## src/rtl/axis_tu_pkg.sv

```systemverilog
// Shared types, LFSR tap table and pattern stepping for the AXI-stream test unit.
package axis_tu_pkg;

   typedef enum logic {
      TU_INCR = 1'b0,
      TU_PRBS = 1'b1
   } tu_mode_e;

   typedef enum logic [1:0] {
      GEN_IDLE = 2'd0,
      GEN_SEND = 2'd1,
      GEN_GAP  = 2'd2,
      GEN_DONE = 2'd3
   } gen_state_e;

   localparam int CNT_W = 16;
   localparam logic [CNT_W-1:0] CNT_MAX = '1;

   // Mask selecting the low w bits of a 32-bit word.
   function automatic logic [31:0] width_mask(int w);
      return (w >= 32) ? 32'hFFFF_FFFF : ((32'd1 << w) - 32'd1);
   endfunction

   // Maximal-length Fibonacci feedback taps, bit i set = stage i+1 tapped.
   function automatic logic [31:0] lfsr_taps(int w);
      case (w)
         2:       return 32'h0000_0003;
         3:       return 32'h0000_0006;
         4:       return 32'h0000_000C;
         5:       return 32'h0000_0014;
         6:       return 32'h0000_0030;
         7:       return 32'h0000_0060;
         8:       return 32'h0000_00B8;
         9:       return 32'h0000_0110;
         10:      return 32'h0000_0240;
         11:      return 32'h0000_0500;
         12:      return 32'h0000_0829;
         13:      return 32'h0000_100D;
         14:      return 32'h0000_2015;
         15:      return 32'h0000_6000;
         16:      return 32'h0000_D008;
         17:      return 32'h0001_2000;
         18:      return 32'h0002_0400;
         19:      return 32'h0004_0023;
         20:      return 32'h0009_0000;
         21:      return 32'h0014_0000;
         22:      return 32'h0030_0000;
         23:      return 32'h0042_0000;
         24:      return 32'h00E1_0000;
         25:      return 32'h0120_0000;
         26:      return 32'h0200_0023;
         27:      return 32'h0400_0013;
         28:      return 32'h0900_0000;
         29:      return 32'h1400_0000;
         30:      return 32'h2000_0029;
         31:      return 32'h4800_0000;
         32:      return 32'h8020_0003;
         default: return 32'h0000_0000;
      endcase
   endfunction

   // Value the pattern register holds after reset.
   function automatic logic [31:0] seed_pattern(tu_mode_e mode, int w);
      return (mode == TU_PRBS) ? width_mask(w) : 32'd0;
   endfunction

   // One step of the pattern sequence for a w-bit register.
   function automatic logic [31:0] next_pattern(tu_mode_e mode, logic [31:0] value, int w);
      logic fb;
      if (mode == TU_INCR) begin
         return (value + 32'd1) & width_mask(w);
      end
      fb = ^(value & lfsr_taps(w));
      return ((value << 1) | {31'd0, fb}) & width_mask(w);
   endfunction

endpackage

```

## src/rtl/axis_tu_pattern.sv

```systemverilog
// Pattern register: seeded on reset, steps once per advance strobe.
module axis_tu_pattern
   import axis_tu_pkg::*;
#(
   parameter int DSIZE = 8,
   parameter int MODE  = 0
) (
   input  logic             clock,
   input  logic             rst_n,
   input  logic             advance,
   output logic [DSIZE-1:0] value
);

   localparam tu_mode_e         PMODE = (MODE == 1) ? TU_PRBS : TU_INCR;
   localparam logic [DSIZE-1:0] SEED  = DSIZE'(seed_pattern(PMODE, DSIZE));

   // Hold the current pattern word; step it only on an accepted beat.
   always_ff @(posedge clock or negedge rst_n) begin
      if (!rst_n) begin
         value <= SEED;
      end else if (advance) begin
         value <= DSIZE'(next_pattern(PMODE, 32'(value), DSIZE));
      end
   end

endmodule

```

## config.mk

```make
export PLATFORM = ihp-sg13g2
export DESIGN_NAME = axis_tu_pattern
export DESIGN_NICKNAME = d
export VERILOG_FILES = /design/src/rtl/axis_tu_pkg.sv /design/src/rtl/axis_tu_pattern.sv
export SDC_FILE = /design/constraint.sdc
export NUM_CORES = 1
export LEC_CHECK = 0
export ABC_CLOCK_PERIOD_IN_PS = 800
export BUFFER_PORTS_ARGS = -buffer_cell sg13g2_buf_2
export CAP_MARGIN = 20
export CORE_AREA = 24 24 87 90
export CTS_CLUSTER_SIZE = 7
export DETAILED_ROUTE_END_ITERATION = 8
export DIE_AREA = 0 0 111 114
export PLACE_DENSITY = 0.3
export SLEW_MARGIN = 15
export SYNTH_ARGS = -nofsm -noshare
export SYNTH_HDL_FRONTEND = slang
export SYNTH_SLANG_ARGS = --single-unit
export TNS_END_PERCENT = 20
```

## constraint.sdc

```tcl
create_clock -name clock -period 0.8 [get_ports clock]
set_input_delay 0.16 -clock clock [delete_from_list [all_inputs] [get_ports clock]]
set_output_delay 0.16 -clock clock [all_outputs]
set_load 0.01 [all_outputs]
```

Word level (Yosys, flattened, before mapping)
Cells that the tools add are included.

Bits in registers: 8. Bits in latches: 0. Memory bits (writable): 0. ROM bits: 0. Input bits: 3. Output and inout port bits: 8. Word-level logic and storage cells: 2. Memories: 0.

Add/sub/neg operators: 1. $mul: 0. Div/mod/pow operators: 0. Order comparisons: 0. Equal/unequal tests: 0. Shift operators: 0. Mux-type cells: 0. Bitwise operators: 0. Reduce and logical (&&, ||, !) cells: 0.

Operators with widths (number): adder 8 x 1 -> 8 bit (second input constant) (1).

Depth between registers and ports, before layout
Gate-level depths: netlist of run 1.

Word-level depth: 1. Depth in mapped cells: 3. Mapped depth without buffers: 3.

Worst setup path before layout of run 1
Ideal clock, no wire load.

Path kind: register -> register. Start: register value[1]. End: register value[7]. Setup time: 0.123 ns. Data arrival time: 0.671 ns. Required time: 0.677 ns. Slack: 0.006 ns. Stages on the path, launching flop included: 4. Buffers on the path: 0. Clock period less this slack: 0.794 ns. Cell sequence: dfrbpq_1 > and4_2 > nand4_1 > xnor2_1.

Longest elaborated chain between the ends: 1.

RTL lines: from (decl) (line axis_tu_pattern.sv:11) `output logic [DSIZE-1:0] value`; from (signal assigned) (line axis_tu_pattern.sv:22) `value <= DSIZE'(next_pattern(PMODE, 32'(value), DSIZE));`; adder 8 x 1 -> 8 bit (line axis_tu_pkg.sv:71) `return (value + 32'd1) & width_mask(w);`.

Every way passes these cells. A chain may end at the register's enable or synchronous reset.

Worst setup path in the final report of run 1
Start: register value[0]. End: register value[7].

Same word-level chain as after synthesis.

==> metrics.txt, run 1 <==
status completed; CTS Sinks 8; Max VDD drop 14500 uV; main combinational cell family by area after synthesis XOR/XNOR gates; layout cell share with drive strength beyond 1 34.1%; vias in the first global route 250; Area Growth Syn to Fin 25.2%; number of DRC markers in iteration 0 4; Largest stage delay, worst path 0.22 ns; complex-gate fraction of the synthesized area 0%; die area 12700 um^2; Final Core Density 19.2%; highest clock rate 1.31 GHz; syn_nets 27; CTS Hold Buffers Added 0; Clock Tree Buf Depth 2; critical path launch point type flip-flop; Slew Limit Fails 0; Seq cells post-synth 8; Vias/cell 5.39; Initial Utilization 15.4%; via count 221; crit-path max FO 5; first-pass GRT wire length 1.60 mm; Tmin final 0.761 ns; H-tree levels 1; crit path DAT 0.79 ns; remaining global-route overflow 0; CP Cell Sequence and4_2 -> nand4_1 -> xnor2_1; core area 3800 um^2; Leakage Power 192 nW; crit end category flip-flop; sequential element share of the synthesized area 67.1%; Layout Cells excl Fill 41; Worst path slowest cell and4_2; power per cell area 1830 nW/um^2; CTS tree done; Setup Skew 0.00127 ns; Fillers 283; Clock Tree Root buf_2; Slew Limit Headroom 95.5%; drt total wl 1.05 mm; Regs by FF count value: 8 flops; Final setup viols 0; Reg-to-Reg Start value[0]; simple-gate portion of the synthesized area 13.0%; Die Span Y 114 um; Slew @ Worst Pin 0.114 ns; Synth Area per Inst 24.3 um^2; routability cong. 0.490; largest net degree at the start of global routing 9; Reg clk slew, reported paths 0.04 ns; wire per inst 25.7 um; WP data required 0.83 ns; most flop-heavy register value; Ports 11; R2R setup slack 0.04 ns; Post-DP HPWL 881 um; RSZ-0062 raised after global routing yes; Crit. Startpoint value[0]; number of buffer cells added on primary ports 10; # diodes 0; fin crit share 95.1%; Hold Crit Class in2reg; placed instance count 37; WS Path Type reg2reg; Post-DRT Antenna Nets 0; XOR/XNOR Fraction of Synth Area 19.9%; # DRC 0; nets 46; max reg flops 8; Clock Latency Late Sink 0.15 ns; Total Power 1.34 mW; first-pass iteration count of the detailed router 2; Inserted Clock Buffers 3; row count 16; pins over their fanout limit 0; Final Hold Fails 0; Hold WS 0.172 ns; max cap viols 0; synth unique cells 8; n_taps 0; gr usage total 1.36%; initial antenna violation count 0; proportion of synthesized area in mux cells 0%; Mapped Cells 24; Synth Cell Area 584 um^2; Die Wd 111 um; hold_sp advance; Synthesis Warnings 1
-- worst max-delay path: cells and delay by family (launching register included) --
kind / cells / cell delay [ns]
AND/OR/NAND/NOR: 2 / 0.34
flip-flops: 1 / 0.19
XOR/XNOR: 1 / 0.12
-- worst paths after layout --
| check | end | depth (start not counted) |
|---|---|---|
| max | value[7] | 3 |
| min | value[0] | 2 |
| max in group asynchronous | value[3] | 1 |
| min in group asynchronous | value[4] | 1 |
| min reg2reg | value[7] | 1 |
| max reg2reg | value[7] | 3 |
-- synth_stat cells, drive strengths merged --
| cell type | number | share of area [%] |
|---|---|---|
| dfrbpq | 8 | 67 |
| xnor2 | 6 | 15 |
| nand2 | 3 | 3.7 |
| nand3 | 2 | 3.1 |
| xor2 | 2 | 5.0 |
| and2 | 1 | 1.6 |
| and4 | 1 | 2.8 |
| nand4 | 1 | 1.9 |
-- cell families (layout without fill, tap and decap cells) --
| logic type | Yosys count | in the layout |
|---|---|---|
| xor+xnor | 8 | 8 |
| buf+inv | 0 | 17 |
| flops | 8 | 8 |
| simple gates | 8 | 8 |
-- layout by cell type, fill, tap and decap left out, drive strengths merged --
master,netlist,routed
buf,0,17
xnor2,6,6
nand4,1,1
nand3,2,2
and2,1,1
nand2,3,3
dfrbpq,8,8
xor2,2,2
and4,1,1
-- stage by stage --
step                worst slack [ns]  instance area, um^2  setup TNS, ns
finish                        0.0395                  731              0
global route                 -0.0170                  731        -0.0170
CTS                          0.00905                  724              0
detailed placement           -0.0564                  697        -0.0619
global placement             -0.0412                  697        -0.0412
floorplan                    0.00560                  584              0
-- where the power goes --
part           total [mW]  internal (mW)  switching [mW]
combinational       0.359          0.186           0.173
sequential          0.827          0.763          0.0648
clock               0.153         0.0739          0.0787
total                1.34           1.02           0.317
-- final cells by class --
cell class	count	area, um^2	area share [%]
timing repair buffer	14	120	16.4
multi-input combinational	16	192	26.3
sequential	8	392	53.6
clock buffer	3	27.2	3.72
-- timing repair --
item / CTS / global route
endpoints found under the hold margin: 0 / 0
resized for setup: 0 / 0
setup buffers: 0 / 1
endpoints found under the setup margin: 0 / 1
-- routing by layer --
metal	GRT usage, %	wire (um)	vias up
Metal2	2.47	396	101
Metal5	0	0	-
Metal4	0	0	0
Metal1	-	-	120
Metal3	2.90	656	0
Note: power is estimated with default switching activity, not from simulation.
==> run 2, diff against run 1 <==
--- a/config.mk
+++ b/config.mk
@@ -5,7 +5,7 @@
 export SDC_FILE = /design/constraint.sdc
 export NUM_CORES = 1
 export LEC_CHECK = 0
-export ABC_CLOCK_PERIOD_IN_PS = 800
+export ABC_CLOCK_PERIOD_IN_PS = 880
 export BUFFER_PORTS_ARGS = -buffer_cell sg13g2_buf_2
 export CAP_MARGIN = 20
 export CORE_AREA = 24 24 87 90
==> constraint.sdc (replaced) <==
create_clock -name clock -period 0.88 [get_ports clock]
set_input_delay 0.176 -clock clock [delete_from_list [all_inputs] [get_ports clock]]
set_output_delay 0.176 -clock clock [all_outputs]
set_load 0.01 [all_outputs]
==> run 2 against run 1 <==
  * Clock power decreased by 8%
  * Register-to-register slack better by 0.05 ns
  * Maximum frequency is 4.1% lower
  * Global-route usage grew 0.090 points
  * Highest routed layer unchanged
==> metrics.txt, run 2 (synthesized netlist as in run 1, its figures left out) <==
most flop-heavy register value; row count 16; Clock Latency Late Sink 0.15 ns; # DRC 0; Hold Crit Class in2reg; via count 214; Post-DRT Antenna Nets 0; Placed Area 689 um^2; power per cell area 1680 nW/um^2; core area 3800 um^2; # diodes 0; Fillers 282; first-pass GRT wire length 1.73 mm; status completed; WL Metal2 486 um; Clock Tree Root buf_2; CP Cell Sequence and4_2 -> buf_1 -> nand2_1 -> xnor2_1; WP data required 0.91 ns; setup tns final 0 ns; Vias/cell 5.35; Largest stage delay, worst path 0.22 ns; pins over their fanout limit 0; WS Path Type reg2reg; vias in the first global route 226; Metal3 wire length 642 um; max cap viols 0; Die Wd 111 um; initial antenna violation count 0; Clock Tree Buf Depth 2; crit path buf inv count 1; H-tree levels 1; remaining global-route overflow 0; Slew Limit Headroom 95.2%; crit-path max FO 4; CTS tree done; most frequent cells in the layout 13 x buf_2, 8 x dfrbpq_1, 6 x xnor2_1; wire length on Metal4 0 um; Reg clk slew, reported paths 0.05 ns; gr usage total 1.45%; largest net degree at the start of global routing 9; nets 45; die area 12700 um^2; first-pass iteration count of the detailed router 2; routability cong. 0.492; Regs by FF count value: 8 flops; layout cell share with drive strength beyond 1 35.0%; Max VDD drop 13300 uV; crit end category flip-flop; Leakage Power 193 nW; CTS Sinks 8; Layout Cells excl Fill 40; critical path launch point type flip-flop; Ports 11; highest clock rate 1.26 GHz; Area Growth Syn to Fin 23.9%; Tmin final 0.793 ns; Slew @ Worst Pin 0.121 ns; Die Span Y 114 um; Final setup viols 0; cell area after layout 724 um^2; Setup Skew 0.000370 ns; Slew Limit Fails 0; RSZ-0062 raised after global routing no; number of DRC markers in iteration 0 19; Final Core Density 19.0%; CP top delay family simple AND/OR/NAND/NOR gates; wire per inst 28.2 um; most common cell after layout, fill and taps aside buf_2; drt total wl 1.13 mm; placed instance count 36; crit path DAT 0.82 ns; Final Hold Fails 0; number of buffer cells added on primary ports 10; max reg flops 8; Worst path slowest cell dfrbpq_1; Initial Utilization 15.4%; n_taps 0; fin crit share 90.1%; Inserted Clock Buffers 3
run 2: layout make-up:
cell class	instances	area (um^2)	area share, %
Sequential cell	8	392	54.1
Multi-Input combinational cell	16	192	26.6
Timing Repair Buffer	13	112	15.5
Clock buffer	3	27.2	3.76
run 2: through the flow:
step / power, mW / hold WS, ns / worst slack (ns)
after floorplan: 0.909 / 0.249 / 0.0856
after global placement: 1.07 / 0.272 / 0.0215
after detailed placement: 1.09 / 0.285 / 0.00800
after CTS: 1.24 / 0.185 / 0.0477
after global routing: 1.29 / 0.185 / 0.0222
final: 1.22 / 0.192 / 0.0872
run 2: final timing paths:
path                       slack (ns)      from  depth (start not counted)        to
max reg2reg                      0.09  value[2]                          4  value[4]
min                              0.19   advance                          2  value[0]
min in group asynchronous        0.29     rst_n                          1  value[2]
min reg2reg                      0.29  value[7]                          1  value[7]
max                              0.09  value[2]                          4  value[4]
max in group asynchronous        0.57     rst_n                          1  value[7]
run 2: worst reg2reg max path: stages, from the launching register on:
cell and delay, ns:
dfrbpq_1 0.22, and4_2 0.20, buf_1 0.10, nand2_1 0.07
xnor2_1 0.10
run 2: where the power goes:
group,switching [mW],internal [mW]
clock,0.0730,0.0673
combinational,0.147,0.162
sequential,0.0725,0.693
total,0.292,0.923
run 2: what timing repair did:
action | in CTS | in global routing
hold buffers | 0 | 0
endpoints found under the setup margin | 0 | 1
resized for setup | 0 | 0
setup buffers | 0 | 1
run 2: layer usage:
layer	up-vias	GRT usage (%)	part of all wire, %
Metal2	96	2.85	43
Metal5	-	0	0
Metal1	118	-	-
Metal3	0	2.93	57
Metal4	0	0	0
==> run 3, diff against run 2 <==
--- a/config.mk
+++ b/config.mk
@@ -7,11 +7,11 @@
 export LEC_CHECK = 0
 export ABC_CLOCK_PERIOD_IN_PS = 880
 export BUFFER_PORTS_ARGS = -buffer_cell sg13g2_buf_2
-export CAP_MARGIN = 20
-export CORE_AREA = 24 24 87 90
+export CAP_MARGIN = 0
+export CORE_AREA = 20 20 83 86
 export CTS_CLUSTER_SIZE = 7
 export DETAILED_ROUTE_END_ITERATION = 8
-export DIE_AREA = 0 0 111 114
+export DIE_AREA = 0 0 103 106
 export PLACE_DENSITY = 0.3
 export SLEW_MARGIN = 15
 export SYNTH_ARGS = -nofsm -noshare
==> constraint.sdc (replaced) <==
create_clock -name clock -period 0.88 [get_ports clock]
set_input_delay 0.044 -clock clock [delete_from_list [all_inputs] [get_ports clock]]
set_output_delay 0.044 -clock clock [all_outputs]
set_load 0.01 [all_outputs]
==> run 3 against run 2 <==
  * Maximum frequency down 0.15%
  * Routed wire length down 13%
  * Core utilization about the same
  * First-iteration DRC count down 42%
  * Non-clock buffer count down 1
  * Cell count down 2.5%
  * Largest power group unchanged
  * Highest routed layer unchanged
==> metrics.txt, run 3 (synthesized netlist as in run 1, its figures left out) <==
Post-DRT Antenna Nets 0; Reg2Reg Depth 3; vias in the first global route 229; WS Path Type reg2reg; drt total wl 983 um; Die Wd 103 um; Max VDD drop 6170 uV; placed instance count 36; R2R setup slack 0.09 ns; Slew @ Worst Pin 0.114 ns; CTS tree done; WP data required 0.92 ns; fin crit share 90.2%; Hold Path Depth 2; crit-path max FO 5; layout cell share with drive strength beyond 1 35.9%; most common cell after layout, fill and taps aside buf_2; number of buffer cells added on primary ports 10; critical path launch point type flip-flop; Metal3 wire length 533 um; Area Growth Syn to Fin 22.7%; most frequent cells in the layout 13 x buf_2, 8 x dfrbpq_1, 6 x xnor2_1; Clock Tree Buf Depth 2; post-CTS setup buffer count 0; nets 44; pins over their fanout limit 0; Leakage Power 193 nW; crit end category flip-flop; die area 10900 um^2; Inserted Clock Buffers 3; post-cts repair resize count 0; Hold Crit Class in2reg; Regs by FF count value: 8 flops; RSZ-0062 raised after global routing no; Initial Utilization 15.5%; row count 16; Setup Skew 0.00128 ns; # DRC 0; H-tree levels 1; WL Metal2 449 um; highest clock rate 1.26 GHz; first-pass GRT wire length 1.59 mm; wire per inst 25.2 um; Clock Tree Root buf_2; Reg-to-Reg Start value[2]; Final setup viols 0; gr usage total 1.55%; n_taps 0; hold_sp advance; via count 204; most flop-heavy register value; wire length on Metal4 0 um; Reg2Reg Capture Point value[7]; setup tns final 0 ns; core area 3770 um^2; crit path DAT 0.83 ns; status completed; largest net degree at the start of global routing 9; Die Span Y 106 um; Layout Cells excl Fill 39; Clock Latency Late Sink 0.15 ns; initial antenna violation count 0; CTS Hold Buffers Added 0; Vias/cell 5.23; Reg clk slew, reported paths 0.05 ns; max cap viols 0; Fillers 274; max reg flops 8; Tmin final 0.794 ns; first-pass iteration count of the detailed router 2; Post-DP HPWL 795 um; CTS Sinks 8; Slew Limit Headroom 95.4%; number of DRC markers in iteration 0 11; Slew Limit Fails 0; Final Hold Fails 0; power per cell area 1670 nW/um^2; # diodes 0; Hold Crit Endpoint value[0]; Ports 11; routability cong. 0.507; remaining global-route overflow 0
==> run 3: changes by cell type in the layout (fill, tap and decap cells not counted), sizes merged <==
cell  change
buf       -1
==> run 3: layer usage <==
| layer | up-vias | part of all wire, % | track usage, % |
|---|---|---|---|
| Metal1 | 116 | - | - |
| Metal2 | 88 | 46 | 3.03 |
| Metal3 | 0 | 54 | 3.13 |
| Metal4 | 0 | 0 | 0 |
| Metal5 | - | 0 | 0 |
==> run 3: report_power, final <==
| part | switching, mW | internal, mW |
|---|---|---|
| combinational | 0.138 | 0.160 |
| clock | 0.0736 | 0.0673 |
| sequential | 0.0661 | 0.693 |
| total | 0.278 | 0.920 |
==> run 3: per-stage QoR <==
step	power [mW]	hold slack, ns	area [um^2]	setup WS (ns)	util (%)
finish	1.20	0.0548	717	0.0860	19.0
global route	1.27	0.0380	717	0.0425	19.0
CTS	1.22	0.0456	717	0.0704	19.0
detailed placement	1.08	0.210	689	0.0827	18.3
global placement	1.07	0.204	689	0.103	18.3
floorplan	0.909	0.117	584	0.0856	-
==> run 3: critical path, cell delays in order (launching register included) <==
cell,delay [ns]
dfrbpq_1,0.21
and4_2,0.23
nand4_1,0.14
xnor2_1,0.11
==> run 3: worst max path at each step <==
stage	from	end	slack [ns]	cells past startpoint
after floorplan	value[1]	value[7]	0.09	3
after global placement	value[2]	value[7]	0.10	3
after detailed placement	value[2]	value[7]	0.08	3
after CTS	value[2]	value[7]	0.07	3
after global routing	value[2]	value[7]	0.04	3
final	value[2]	value[7]	0.09	3
==> run 3: layout make-up <==
cell class | count | area, um^2 | share of cell area (%)
Sequential cell | 8 | 392 | 54.7
Multi-Input combinational cell | 16 | 192 | 26.8
Timing Repair Buffer | 12 | 105 | 14.7
Clock buffer | 3 | 27.2 | 3.80
